==> src/rtl/ld_nn_phase_sequencer.sv <==
// Phase sequencer for direct-address loads and stores: LD r,(nn) / LD rr,(nn) / LD (nn),r / LD (nn),rr.
// Fetches the two operand bytes via PC, moves 1..2 data bytes at nn/nn+1, then hands back to M1.
module ld_nn_phase_sequencer #(
    parameter int DATA_BYTES = 1,
    parameter int XPT_W      = 4,
    parameter int XPT_BASE   = 3
) (
    input  logic             CLK,
    input  logic             notRESET,
    input  logic             start,
    input  logic             is_store,
    input  logic [15:0]      store_data,
    input  logic             abort,
    input  logic             mem_ready,
    input  logic [7:0]       mem_data_in,
    output logic             addr_sel_pc,
    output logic [15:0]      addr_out,
    output logic             mem_rd,
    output logic             mem_wr,
    output logic [7:0]       mem_data_out,
    output logic             pc_incr,
    output logic [XPT_W-1:0] xpt,
    output logic             busy,
    output logic             reg_write,
    output logic [15:0]      reg_data,
    output logic             set_cm1
);

    typedef enum logic [2:0] {
        IDLE,
        OPL,
        OPH,
        XFER,
        DONE
    } state_t;

    localparam logic [XPT_W-1:0] XPT_OPL   = XPT_W'(XPT_BASE);
    localparam logic [XPT_W-1:0] XPT_OPH   = XPT_W'(XPT_BASE + 1);
    localparam logic [XPT_W-1:0] XPT_XFER0 = XPT_W'(XPT_BASE + 2);
    localparam logic [XPT_W-1:0] XPT_DONE  = XPT_W'(XPT_BASE + 2 + DATA_BYTES);
    localparam logic             LAST_IDX  = (DATA_BYTES == 2) ? 1'b1 : 1'b0;

    state_t      state;
    logic        byte_idx;
    logic [7:0]  nn_lo;
    logic        store_flag;
    logic [15:0] store_word;
    logic [7:0]  load_lo;

    // The PC only advances when an operand byte is actually accepted; abort suppresses it.
    assign pc_incr = ((state == OPL) || (state == OPH)) && mem_ready && !abort;

    // All other outputs are registered and set up for the state being entered.
    always_ff @(posedge CLK or negedge notRESET) begin
        if (!notRESET) begin
            state        <= IDLE;
            byte_idx     <= 1'b0;
            nn_lo        <= 8'h00;
            store_flag   <= 1'b0;
            store_word   <= 16'h0000;
            load_lo      <= 8'h00;
            addr_sel_pc  <= 1'b0;
            addr_out     <= 16'h0000;
            mem_rd       <= 1'b0;
            mem_wr       <= 1'b0;
            mem_data_out <= 8'h00;
            xpt          <= '0;
            busy         <= 1'b0;
            reg_write    <= 1'b0;
            reg_data     <= 16'h0000;
            set_cm1      <= 1'b0;
        end else if ((state != IDLE) && abort) begin
            state        <= IDLE;
            byte_idx     <= 1'b0;
            addr_sel_pc  <= 1'b0;
            addr_out     <= 16'h0000;
            mem_rd       <= 1'b0;
            mem_wr       <= 1'b0;
            mem_data_out <= 8'h00;
            xpt          <= '0;
            busy         <= 1'b0;
            reg_write    <= 1'b0;
            set_cm1      <= 1'b0;
        end else begin
            case (state)
                IDLE: begin
                    if (start && !abort) begin
                        store_flag  <= is_store;
                        store_word  <= store_data;
                        state       <= OPL;
                        xpt         <= XPT_OPL;
                        addr_sel_pc <= 1'b1;
                        mem_rd      <= 1'b1;
                        busy        <= 1'b1;
                    end
                end
                OPL: begin
                    if (mem_ready) begin
                        nn_lo <= mem_data_in;
                        state <= OPH;
                        xpt   <= XPT_OPH;
                    end
                end
                OPH: begin
                    if (mem_ready) begin
                        addr_out     <= {mem_data_in, nn_lo};
                        byte_idx     <= 1'b0;
                        state        <= XFER;
                        xpt          <= XPT_XFER0;
                        addr_sel_pc  <= 1'b0;
                        mem_rd       <= !store_flag;
                        mem_wr       <= store_flag;
                        mem_data_out <= store_flag ? store_word[7:0] : 8'h00;
                    end
                end
                XFER: begin
                    if (mem_ready) begin
                        if (byte_idx == LAST_IDX) begin
                            state        <= DONE;
                            xpt          <= XPT_DONE;
                            addr_out     <= 16'h0000;
                            mem_rd       <= 1'b0;
                            mem_wr       <= 1'b0;
                            mem_data_out <= 8'h00;
                            set_cm1      <= 1'b1;
                            if (!store_flag) begin
                                reg_write <= 1'b1;
                                if (DATA_BYTES == 1) begin
                                    reg_data <= {8'h00, mem_data_in};
                                end else begin
                                    reg_data <= {mem_data_in, load_lo};
                                end
                            end
                        end else begin
                            // Address wraps naturally from 0xFFFF to 0x0000.
                            load_lo      <= mem_data_in;
                            byte_idx     <= 1'b1;
                            addr_out     <= addr_out + 16'd1;
                            xpt          <= xpt + XPT_W'(1);
                            mem_data_out <= store_flag ? store_word[15:8] : 8'h00;
                        end
                    end
                end
                DONE: begin
                    state     <= IDLE;
                    xpt       <= '0;
                    busy      <= 1'b0;
                    reg_write <= 1'b0;
                    set_cm1   <= 1'b0;
                end
                default: begin
                    state <= IDLE;
                    xpt   <= '0;
                    busy  <= 1'b0;
                end
            endcase
        end
    end

endmodule

==> config.mk <==
export PLATFORM = ihp-sg13g2
export DESIGN_NAME = ld_nn_phase_sequencer
export DESIGN_NICKNAME = d
export VERILOG_FILES = /design/src/rtl/ld_nn_phase_sequencer.sv
export SDC_FILE = /design/constraint.sdc
export NUM_CORES = 1
export LEC_CHECK = 0
export BUFFER_PORTS_ARGS = -buffer_cell sg13g2_buf_2
export CELL_PAD_IN_SITES_DETAIL_PLACEMENT = 1
export CELL_PAD_IN_SITES_GLOBAL_PLACEMENT = 2
export CORE_UTILIZATION = 25
export CTS_CLUSTER_SIZE = 8
export DETAILED_ROUTE_END_ITERATION = 8
export PLACE_DENSITY = 0.7
export SYNTH_ARGS = -nofsm -noshare
export SYNTH_HDL_FRONTEND = slang
export SYNTH_SLANG_ARGS = --single-unit
==> constraint.sdc <==
create_clock -name CLK -period 1.2 [get_ports CLK]
set_input_delay 0.12 -clock CLK [delete_from_list [all_inputs] [get_ports CLK]]
set_output_delay 0.12 -clock CLK [all_outputs]
set_load 0.02 [all_outputs]
==> flow_summary.yaml, run 1 <==
outcome:
  status: "finished with violations"
  violations: "fanout limit"
sta:
  period_share: 0.961
  timing.setup.tns_ns: 0
  finClkSkew_ns: 0.00328
  slew_violations: 0
  drv_fanout: 1
  worst_slack_ns: 0.0464
  finalHoldViolations: 0
  max_freq_mhz: 867
  min_period_ns: 1.15
  relSlewSlack: 0.909
  setup_violations: 0
  rsz0062_at_grt: "yes"
  tightest_slew_ns: 0.228
power_and_ir_drop:
  pwr-share-comb: 0.130
  ir_drop_v: 0.00862
  finalPower_mw: 5.58
  p_switching_mw: 1.04
  power_frac_seq: 0.586
  pwr-share-clk: 0.285
  p_sw_frac: 0.186
  internal-power_mw: 4.54
  power.leakage_nw: 788
  p_per_area_nw_per_um2: 884
worst_hold_path:
  min_path_type: "in -> async"
synthesis:
  synth_mux_area_frac: 0.0995
  avgSynthCellArea_um2: 21.9
  synth_ff_type: "dfrbpq_1"
  yosysWarnings: 1
  yosysSeqAreaShare: 0.620
  synth_compound_area_frac: 0.113
  syn_area_um2: 4740
  synth_comb_area_leader: "compound AO/OA/AOI/OAI gates"
  synth_xor_area_frac: 0.00612
  synth-seq-cells: 60
  syn_inst: 216
  synth_simple_gate_area_frac: 0.110
  synthDistinctLibCells: 26
detailed_routing:
  routed-wl-metal3_um: 4610
  top_layer: "Metal4"
  drtIter0Drc: 59
  first_pass_iters: 4
  routed_wl_um: 10200
  vias: 1903
  via_per_inst: 5.45
  wl_metal2_um: 5530
  avgRoutedWirePerCell_um: 29.3
  postRouteAntennaNets: 0
  wl_metal4_um: 101
  drcViolationCount: 0
critical_path:
  cp_max_fo: 4
  crit_type: "reg -> out"
  cp.required_ns: 1.08
  startpoint_type: "register"
  worst_setup_path_end_kind: "output pin"
  worst-path-buf-inv: 3
  cp_top_family: "buffers and inverters"
  max_stage_delay_ns: 0.19
  slowest_stage: "dfrbpq_2"
  cp_data_arrival_time_ns: 1.03
  worstPathCellList: "buf_8 -> buf_16 -> xnor2_1 -> nor4_2 -> buf_2"
clock_tree:
  cts_buffers: 17
  clock-sinks: 60
  ctsLongestPathBuffers: 2
  cts_max_level: 4
  root_buffer: "buf_4"
  clk_pin_slew_worst_paths_ns: 0.03
  cts_tree: "done"
  insertion_delay_ns: 0.32
die:
  n_tap_cell: 0
  num_rows: 36
  coreArea_um2: 18700
  die_h_um: 173
  die_w_um: 173
  fp.dieArea_um2: 29800
  boundaryPins: 81
  start_util: 0.254
finish:
  final_common_cell: "buf_2"
  fin_nets: 377
  num-fill-cells: 1291
  final_cell_mix: "69 x buf_2, 59 x dfrbpq_1, 32 x buf_1"
  syn_to_final_growth_pct: 33.2
  drive_gt1_frac: 0.287
  diodes: 0
placed_design:
  globalplace.congestion: 0.488
  port-buffer-count: 63
  hpwl_um: 7490
  pre_cts_ws_ns: 0.00899
grt:
  grt_start_max_net_pins: 17
  antenna_found_initial: 0
  grt-ovfl-total: 0
  first_global_vias: 2242
  grt.total_usage: 0.0480
  grt_pass1_wl_um: 15500
job:
  maxCapViolCount: 0
sequential cells by signal (all words and copies together) (netlist names), 2 cells and up:
| signal | count |
|---|---|
| reg_data | 8 |
| state | 3 |
| store_word | 8 |
| xpt | 2 |
| addr_out | 16 |
| nn_lo | 8 |
| mem_data_out | 8 |
cell families after synthesis:
family / after synthesis
and+or+nand+nor: 54
buffers and inverters: 26
DFF: 60
muxes: 26
other: 1
xor gates and xnor gates: 2
AOI/OAI and AO/OA: 47
cell usage after synthesis, types with 3 or more instances:
master | n | area, µm²
a21o_1 | 27 | 343
a22oi_1 | 6 | 65.1
and2_1 | 26 | 236
buf_1 | 10 | 72.6
buf_2 | 8 | 72.6
dfrbpq_1 | 60 | 2940
inv_1 | 5 | 27.2
mux2_1 | 26 | 472
nand2_1 | 6 | 43.5
nand2b_1 | 3 | 27.2
nor2_1 | 3 | 21.8
nor3_2 | 3 | 49.0
o21ai_1 | 12 | 109
or2_1 | 3 | 27.2
stage by stage:
step	cell area, µm²	instances	hold WS, ns	utilization
2_1_floorplan	4800	224	0.217	-
3_3_place_gp	5480	304	0.299	0.294
3_5_place_dp	5480	304	0.302	0.294
4_1_cts	6200	342	0.000597	0.332
5_1_grt	6320	349	0.0161	0.338
6_report	6320	349	0.0449	0.338
timing repair:
action                                 4_1_cts  5_1_grt
setup endpoints to repair                    1       12
hold buffers                                17        1
cloned                                       0        0
endpoints found under the hold margin       24        1
resized for setup                            4        4
setup buffers                                0        6
pin swaps                                    0        2
final timing paths:
check,endpoint,startpoint,slack [ns],cells past startpoint
setup / recovery,pc_incr,state[0],0.05,5
setup reg to reg,mem_data_out[1],state[1],0.10,5
min in group CLK,xpt[2],mem_ready,0.05,3
max in group asynchronous,state[0],notRESET,0.74,3
hold reg to reg,addr_out[6],addr_out[6],0.31,1
hold / removal,mem_data_out[5],notRESET,0.04,1
routing by layer:
layer | track usage | up-vias
Metal2 | 0.113 | 855
Metal4 | 0.00215 | 0
Metal1 | - | 1037
Metal3 | 0.0806 | 11
Metal5 | 0 | -
cell type report:
class                   count  area (µm²)  share of cell area
flip-flops and latches     60        2940               0.466
multi-input cells         129        1570               0.248
repair buffers            124        1280               0.203
clock buffers              17         392              0.0621
tie cells                   9        65.3              0.0103
inverters                   6        45.4             0.00718
clock inverters             4        21.8             0.00345
worst reg2reg max path: stages (launching register included):
cell	delay, ns
dfrbpq_1	0.22
nand3b_1	0.24
nor3_2	0.15
buf_1	0.19
and2_1	0.12
a21o_1	0.07
power groups by stage:
stage	registers, mW	clock network (mW)	logic, mW
final	3.27	1.59	0.723
after global routing	3.30	1.72	0.796
after CTS	3.27	1.64	0.718
after detailed placement	3.30	0	0.670
after global placement	3.29	0	0.658
after floorplan	3.35	0	0.320
Power figures use the tool's default switching activity.
==> run 2, diff against run 1 <==
- CAP_MARGIN: default -> 30
- CORE_MARGIN: default -> 24
==> run 2 against run 1 <==
  * Via count up 0.47%
  * Combinational power down 2%
  * Non-clock buffer count fell by 9
  * Die area increased by 16%
  * Final cell count is 2.6% lower
  * First-iteration DRC count up 53%
  * Power fell by 0.18%
  * The flow still finishes with violations (fanout limit)
  * Core utilization rose by 0.33 points
  * Maximum frequency is 4.1% higher
  * Cell area down 1.8%
==> flow_summary.yaml, run 2 (synthesized netlist as in run 1, its figures left out) <==
finish:
  regMostFlops: "addr_out"
  fin_nets: 368
  syn_to_final_growth_pct: 30.8
  design_area_um2: 6200
  final_core_util: 0.341
  largest_reg_flops: 16
  finalNonFillerCells: 340
  diodes: 0
  final_common_cell: "buf_2"
  drive_gt1_frac: 0.300
  num-fill-cells: 1245
  final_cell_mix: "73 x buf_2, 60 x dfrbpq_1, 27 x a21o_1"
die:
  n_tap_cell: 0
  boundaryPins: 81
  num_rows: 35
  die_h_um: 186
  coreArea_um2: 18200
  fp.dieArea_um2: 34500
  die_w_um: 186
  start_util: 0.261
sta:
  drv_fanout: 1
  period_share: 0.924
  rsz0062_at_grt: "yes"
  finalHoldViolations: 0
  min_period_ns: 1.11
  hold-worst-slack_ns: 0.0503
  timing.setup.tns_ns: 0
  relSlewSlack: 0.891
  max_freq_mhz: 902
  finClkSkew_ns: 0.00361
  tightest_slew_ns: 0.274
  slew_violations: 0
  setup_violations: 0
  worst_slack_ns: 0.0918
detailed_routing:
  drtIter0Drc: 90
  postRouteAntennaNets: 0
  vias: 1912
  drcViolationCount: 0
  first_pass_iters: 3
  via_per_inst: 5.62
  avgRoutedWirePerCell_um: 31.4
  routed_wl_um: 10700
critical_path:
  r2r-end: "nn_lo[4]"
  crit_type: "reg -> out"
  ff2ff_setup_slack_ns: 0.11
  cp_max_fo: 8
  slowest_stage: "dfrbpq_1"
  startpoint_type: "register"
  max_stage_delay_ns: 0.18
  cpMostUsedCell: "buf_2"
  cp_top_family: "buffers and inverters"
  worst_setup_path_end_kind: "output pin"
  reg2reg_depth: 6
  worstPathCellList: "buf_2 -> xnor2_1 -> nor4_2 -> buf_2"
  cp_data_arrival_time_ns: 0.99
  r2r-start: "state[2]"
  cp.required_ns: 1.08
  worst-path-buf-inv: 2
  crit_start: "state[1]"
outcome:
  violations: "fanout limit"
  status: "finished with violations"
grt:
  first_global_vias: 2258
  grt-ovfl-total: 0
  antenna_found_initial: 0
  grt.total_usage: 0.0438
  grt_pass1_wl_um: 16300
  grt_start_max_net_pins: 17
clock_tree:
  cts_tree: "done"
  insertion_delay_ns: 0.33
  clk_pin_slew_worst_paths_ns: 0.03
  root_buffer: "buf_4"
  ctsLongestPathBuffers: 2
  cts_max_level: 4
  clock-sinks: 60
  cts_buffers: 17
  cts_setup_buffers: 0
power_and_ir_drop:
  ir_drop_v: 0.00588
  power.leakage_nw: 765
  p_per_area_nw_per_um2: 899
  finalPower_mw: 5.57
placed_design:
  hpwl_um: 8210
  port-buffer-count: 63
  globalplace.congestion: 0.479
  pre_cts_ws_ns: 0.0357
  dp.cells: 302
  place_area_um2: 5490
job:
  maxCapViolCount: 0
worst_hold_path:
  min_path_type: "in -> async"
## run 2: cell count changes in the layout (fill, tap and decap cells not counted)
cell | previous run | this run
buf_1 | 32 | 21
buf_2 | 69 | 73
buf_16 | 1 | 0
buf_4 | 2 | 3
buf_8 | 19 | 18
dfrbpq_1 | 59 | 60
dfrbpq_2 | 1 | 0
dlygate4sd3_1 | 18 | 17
## run 2: where the power goes
part / internal [mW] / total, mW / switching, mW
Clock: 1.01 / 1.60 / 0.584
Sequential: 3.15 / 3.26 / 0.113
Combinational: 0.363 / 0.712 / 0.348
Total: 4.52 / 5.57 / 1.05
## run 2: layout make-up
type                            count  area, µm²  area share
Clock buffer                       17        392      0.0632
Clock inverter                      4       21.8     0.00351
Inverter                            6       45.4     0.00732
Multi-Input combinational cell    129       1570       0.253
Sequential cell                    60       2940       0.474
Tie cell                            9       65.3      0.0105
Timing Repair Buffer              115       1170       0.188
## run 2: how the worst max path moves through the flow
stage / depth (start not counted) / slack (ns) / to
global placement: 6 / 0.07 / addr_out[4]
detailed placement: 6 / 0.04 / addr_out[12]
finish: 4 / 0.09 / pc_incr
global route: 4 / -0.0008 / pc_incr
CTS: 3 / 0.02 / pc_incr
floorplan: 5 / 0.19 / nn_lo[0]
## run 2: timing repair
| item | in CTS | in global routing |
|---|---|---|
| resized for setup | 0 | 2 |
| hold endpoints to repair | 23 | 2 |
| hold buffers | 16 | 1 |
| endpoints found under the setup margin | 0 | 4 |
## run 2: worst reg2reg max path, delay by kind of cell (launching register included)
| family | cells | stage delay, ns |
|---|---|---|
| buf+inv | 3 | 0.40 |
| flops | 1 | 0.21 |
| mux | 1 | 0.20 |
| simple gates | 2 | 0.16 |
## run 2: layer usage
metal	wire length, µm	vias to the layer above	global-route usage
Metal5	0	-	0
Metal4	9	0	0
Metal3	5030	4	0.0748
Metal2	5630	885	0.103
Metal1	-	1023	-
==> run 3, diff against run 2 <==
- PLACE_DENSITY: 0.7 -> 0.67
==> run 3 against run 2 <==
  * The run still ends with fanout limit unresolved
  * Hold slack got worse by 0.025 ns
  * Count of clock-buffer cells in the layout stayed put
  * Flip-flop and latch count did not move
  * Sequential power is essentially flat
  * Die area unchanged
  * Final cell count down 0.29%
  * Core utilization fell by 0.21 points
  * Maximum frequency is 0.84% higher
  * Routed wire length is 4.9% lower
  * Global-route usage fell by 0.20 points
  * Clock skew up 0.0028 ns
  * Critical path type unchanged
==> flow_summary.yaml, run 3 (synthesized netlist as in run 1, its figures left out) <==
clock_tree:
  cts_max_level: 4
  ctsLongestPathBuffers: 2
  clk_pin_slew_worst_paths_ns: 0.03
  cts_tree: "done"
  insertion_delay_ns: 0.33
  clock-sinks: 60
  cts_buffers: 17
  root_buffer: "buf_4"
detailed_routing:
  drtIter0Drc: 56
  via_per_inst: 5.59
  first_pass_iters: 4
  avgRoutedWirePerCell_um: 29.9
  vias: 1896
  postRouteAntennaNets: 0
  routed_wl_um: 10100
  drcViolationCount: 0
power_and_ir_drop:
  p_per_area_nw_per_um2: 901
  ir_drop_v: 0.00788
  internal-power_mw: 4.52
  pwr-share-comb: 0.125
  p_sw_frac: 0.186
  power.leakage_nw: 766
  pwr-share-clk: 0.287
  p_switching_mw: 1.03
  finalPower_mw: 5.55
  power_frac_seq: 0.589
sta:
  drv_fanout: 1
  slew_violations: 0
  min_period_ns: 1.10
  timing.setup.tns_ns: 0
  finClkSkew_ns: 0.00637
  period_share: 0.916
  rsz0062_at_grt: "no"
  tightest_slew_ns: 0.228
  max_freq_mhz: 910
  setup_violations: 0
  relSlewSlack: 0.909
  finalHoldViolations: 0
grt:
  antenna_found_initial: 0
  grt_start_max_net_pins: 17
  grt-ovfl-total: 0
  first_global_vias: 2201
  grt_pass1_wl_um: 15600
  grt.total_usage: 0.0417
die:
  n_tap_cell: 0
  die_w_um: 186
  die_h_um: 186
  boundaryPins: 81
  fp.dieArea_um2: 34500
  coreArea_um2: 18200
  num_rows: 35
  start_util: 0.261
finish:
  largest_reg_flops: 16
  final_common_cell: "buf_2"
  final_core_util: 0.339
  drive_gt1_frac: 0.298
  final_cell_mix: "73 x buf_2, 59 x dfrbpq_1, 27 x a21o_1"
  regMostFlops: "addr_out"
  syn_to_final_growth_pct: 30.0
  finalNonFillerCells: 339
  diodes: 0
  fin_nets: 367
worst_hold_path:
  min_path_type: "in -> reg"
  min_delay_path_depth: 2
  hp-start: "mem_data_in[1]"
  hold_path_end: "reg_data[1]"
placed_design:
  globalplace.congestion: 0.486
  hpwl_um: 7970
  port-buffer-count: 63
  dp.cells: 300
critical_path:
  reg2reg_depth: 5
  cp.required_ns: 1.08
  max_stage_delay_ns: 0.21
  startpoint_type: "register"
  r2r-start: "state[1]"
  worst_setup_path_end_kind: "output pin"
  cpMostUsedCell: "buf_2"
  cp_data_arrival_time_ns: 0.98
  crit_type: "reg -> out"
  worstPathCellList: "buf_2 -> xnor2_1 -> nor4_2 -> buf_2"
  slowest_stage: "dfrbpq_1"
  cp_max_fo: 4
  r2r-end: "addr_out[15]"
  ff2ff_setup_slack_ns: 0.13
job:
  maxCapViolCount: 0
outcome:
  status: "finished with violations"
  violations: "fanout limit"
[run 3: how the worst max path moves through the flow]
stage | startpoint | endpoint | slack, ns
2_1_floorplan | state[2] | nn_lo[0] | 0.19
3_3_place_gp | state[1] | addr_out[8] | 0.03
3_5_place_dp | state[1] | addr_out[15] | 0.01
4_1_cts | state[1] | pc_incr | 0.003
5_1_grt | state[0] | pc_incr | 0.0006
6_report | state[0] | pc_incr | 0.10
[run 3: cell type report]
cell class                 count  area, µm²
clock buffer                  17        392
clock inverter                 4       21.8
sequential                    60       2940
fill                        1250      12000
timing repair buffer         114       1130
multi-input combinational    129       1570
tie                            9       65.3
inverter                       6       45.4
[run 3: power groups by stage]
stage	registers [mW]	logic [mW]	clock network [mW]
finish	3.27	0.693	1.59
CTS	3.27	0.707	1.64
global placement	3.29	0.668	0
floorplan	3.35	0.320	0
global route	3.30	0.765	1.73
detailed placement	3.30	0.672	0
[run 3: repair_timing]
item | in CTS | in global routing
hold buffers | 15 | 1
endpoints found under the setup margin | 1 | 12
endpoints found under the hold margin | 19 | 1
setup buffers | 0 | 2
pin swaps | 0 | 1
gates resized for setup | 2 | 2
[run 3: routing by layer]
layer   track usage  wire [µm]  share of wire  up-vias
Metal1            -          -              -     1018
Metal2       0.0958       5220           0.51      871
Metal4            0         38         0.0037        0
Metal3       0.0733       4880           0.48        7
Metal5            0          0              0        -
[run 3: metrics by stage]
stage | setup WS (ns) | hold WS [ns] | cell area (µm²)
floorplan | 0.189 | 0.217 | 4800
global placement | 0.0298 | 0.299 | 5450
detailed placement | 0.0132 | 0.301 | 5450
CTS | 0.00331 | 0.000209 | 6110
global route | 0.000605 | 0.00886 | 6160
finish | 0.101 | 0.0255 | 6160
[run 3: critical path, delay by kind of cell, from the launching register on]
family,cells,cell delay [ns]
xor gates and xnor gates,1,0.11
buffers and inverters,2,0.24
DFF,1,0.21
and+or+nand+nor,1,0.10
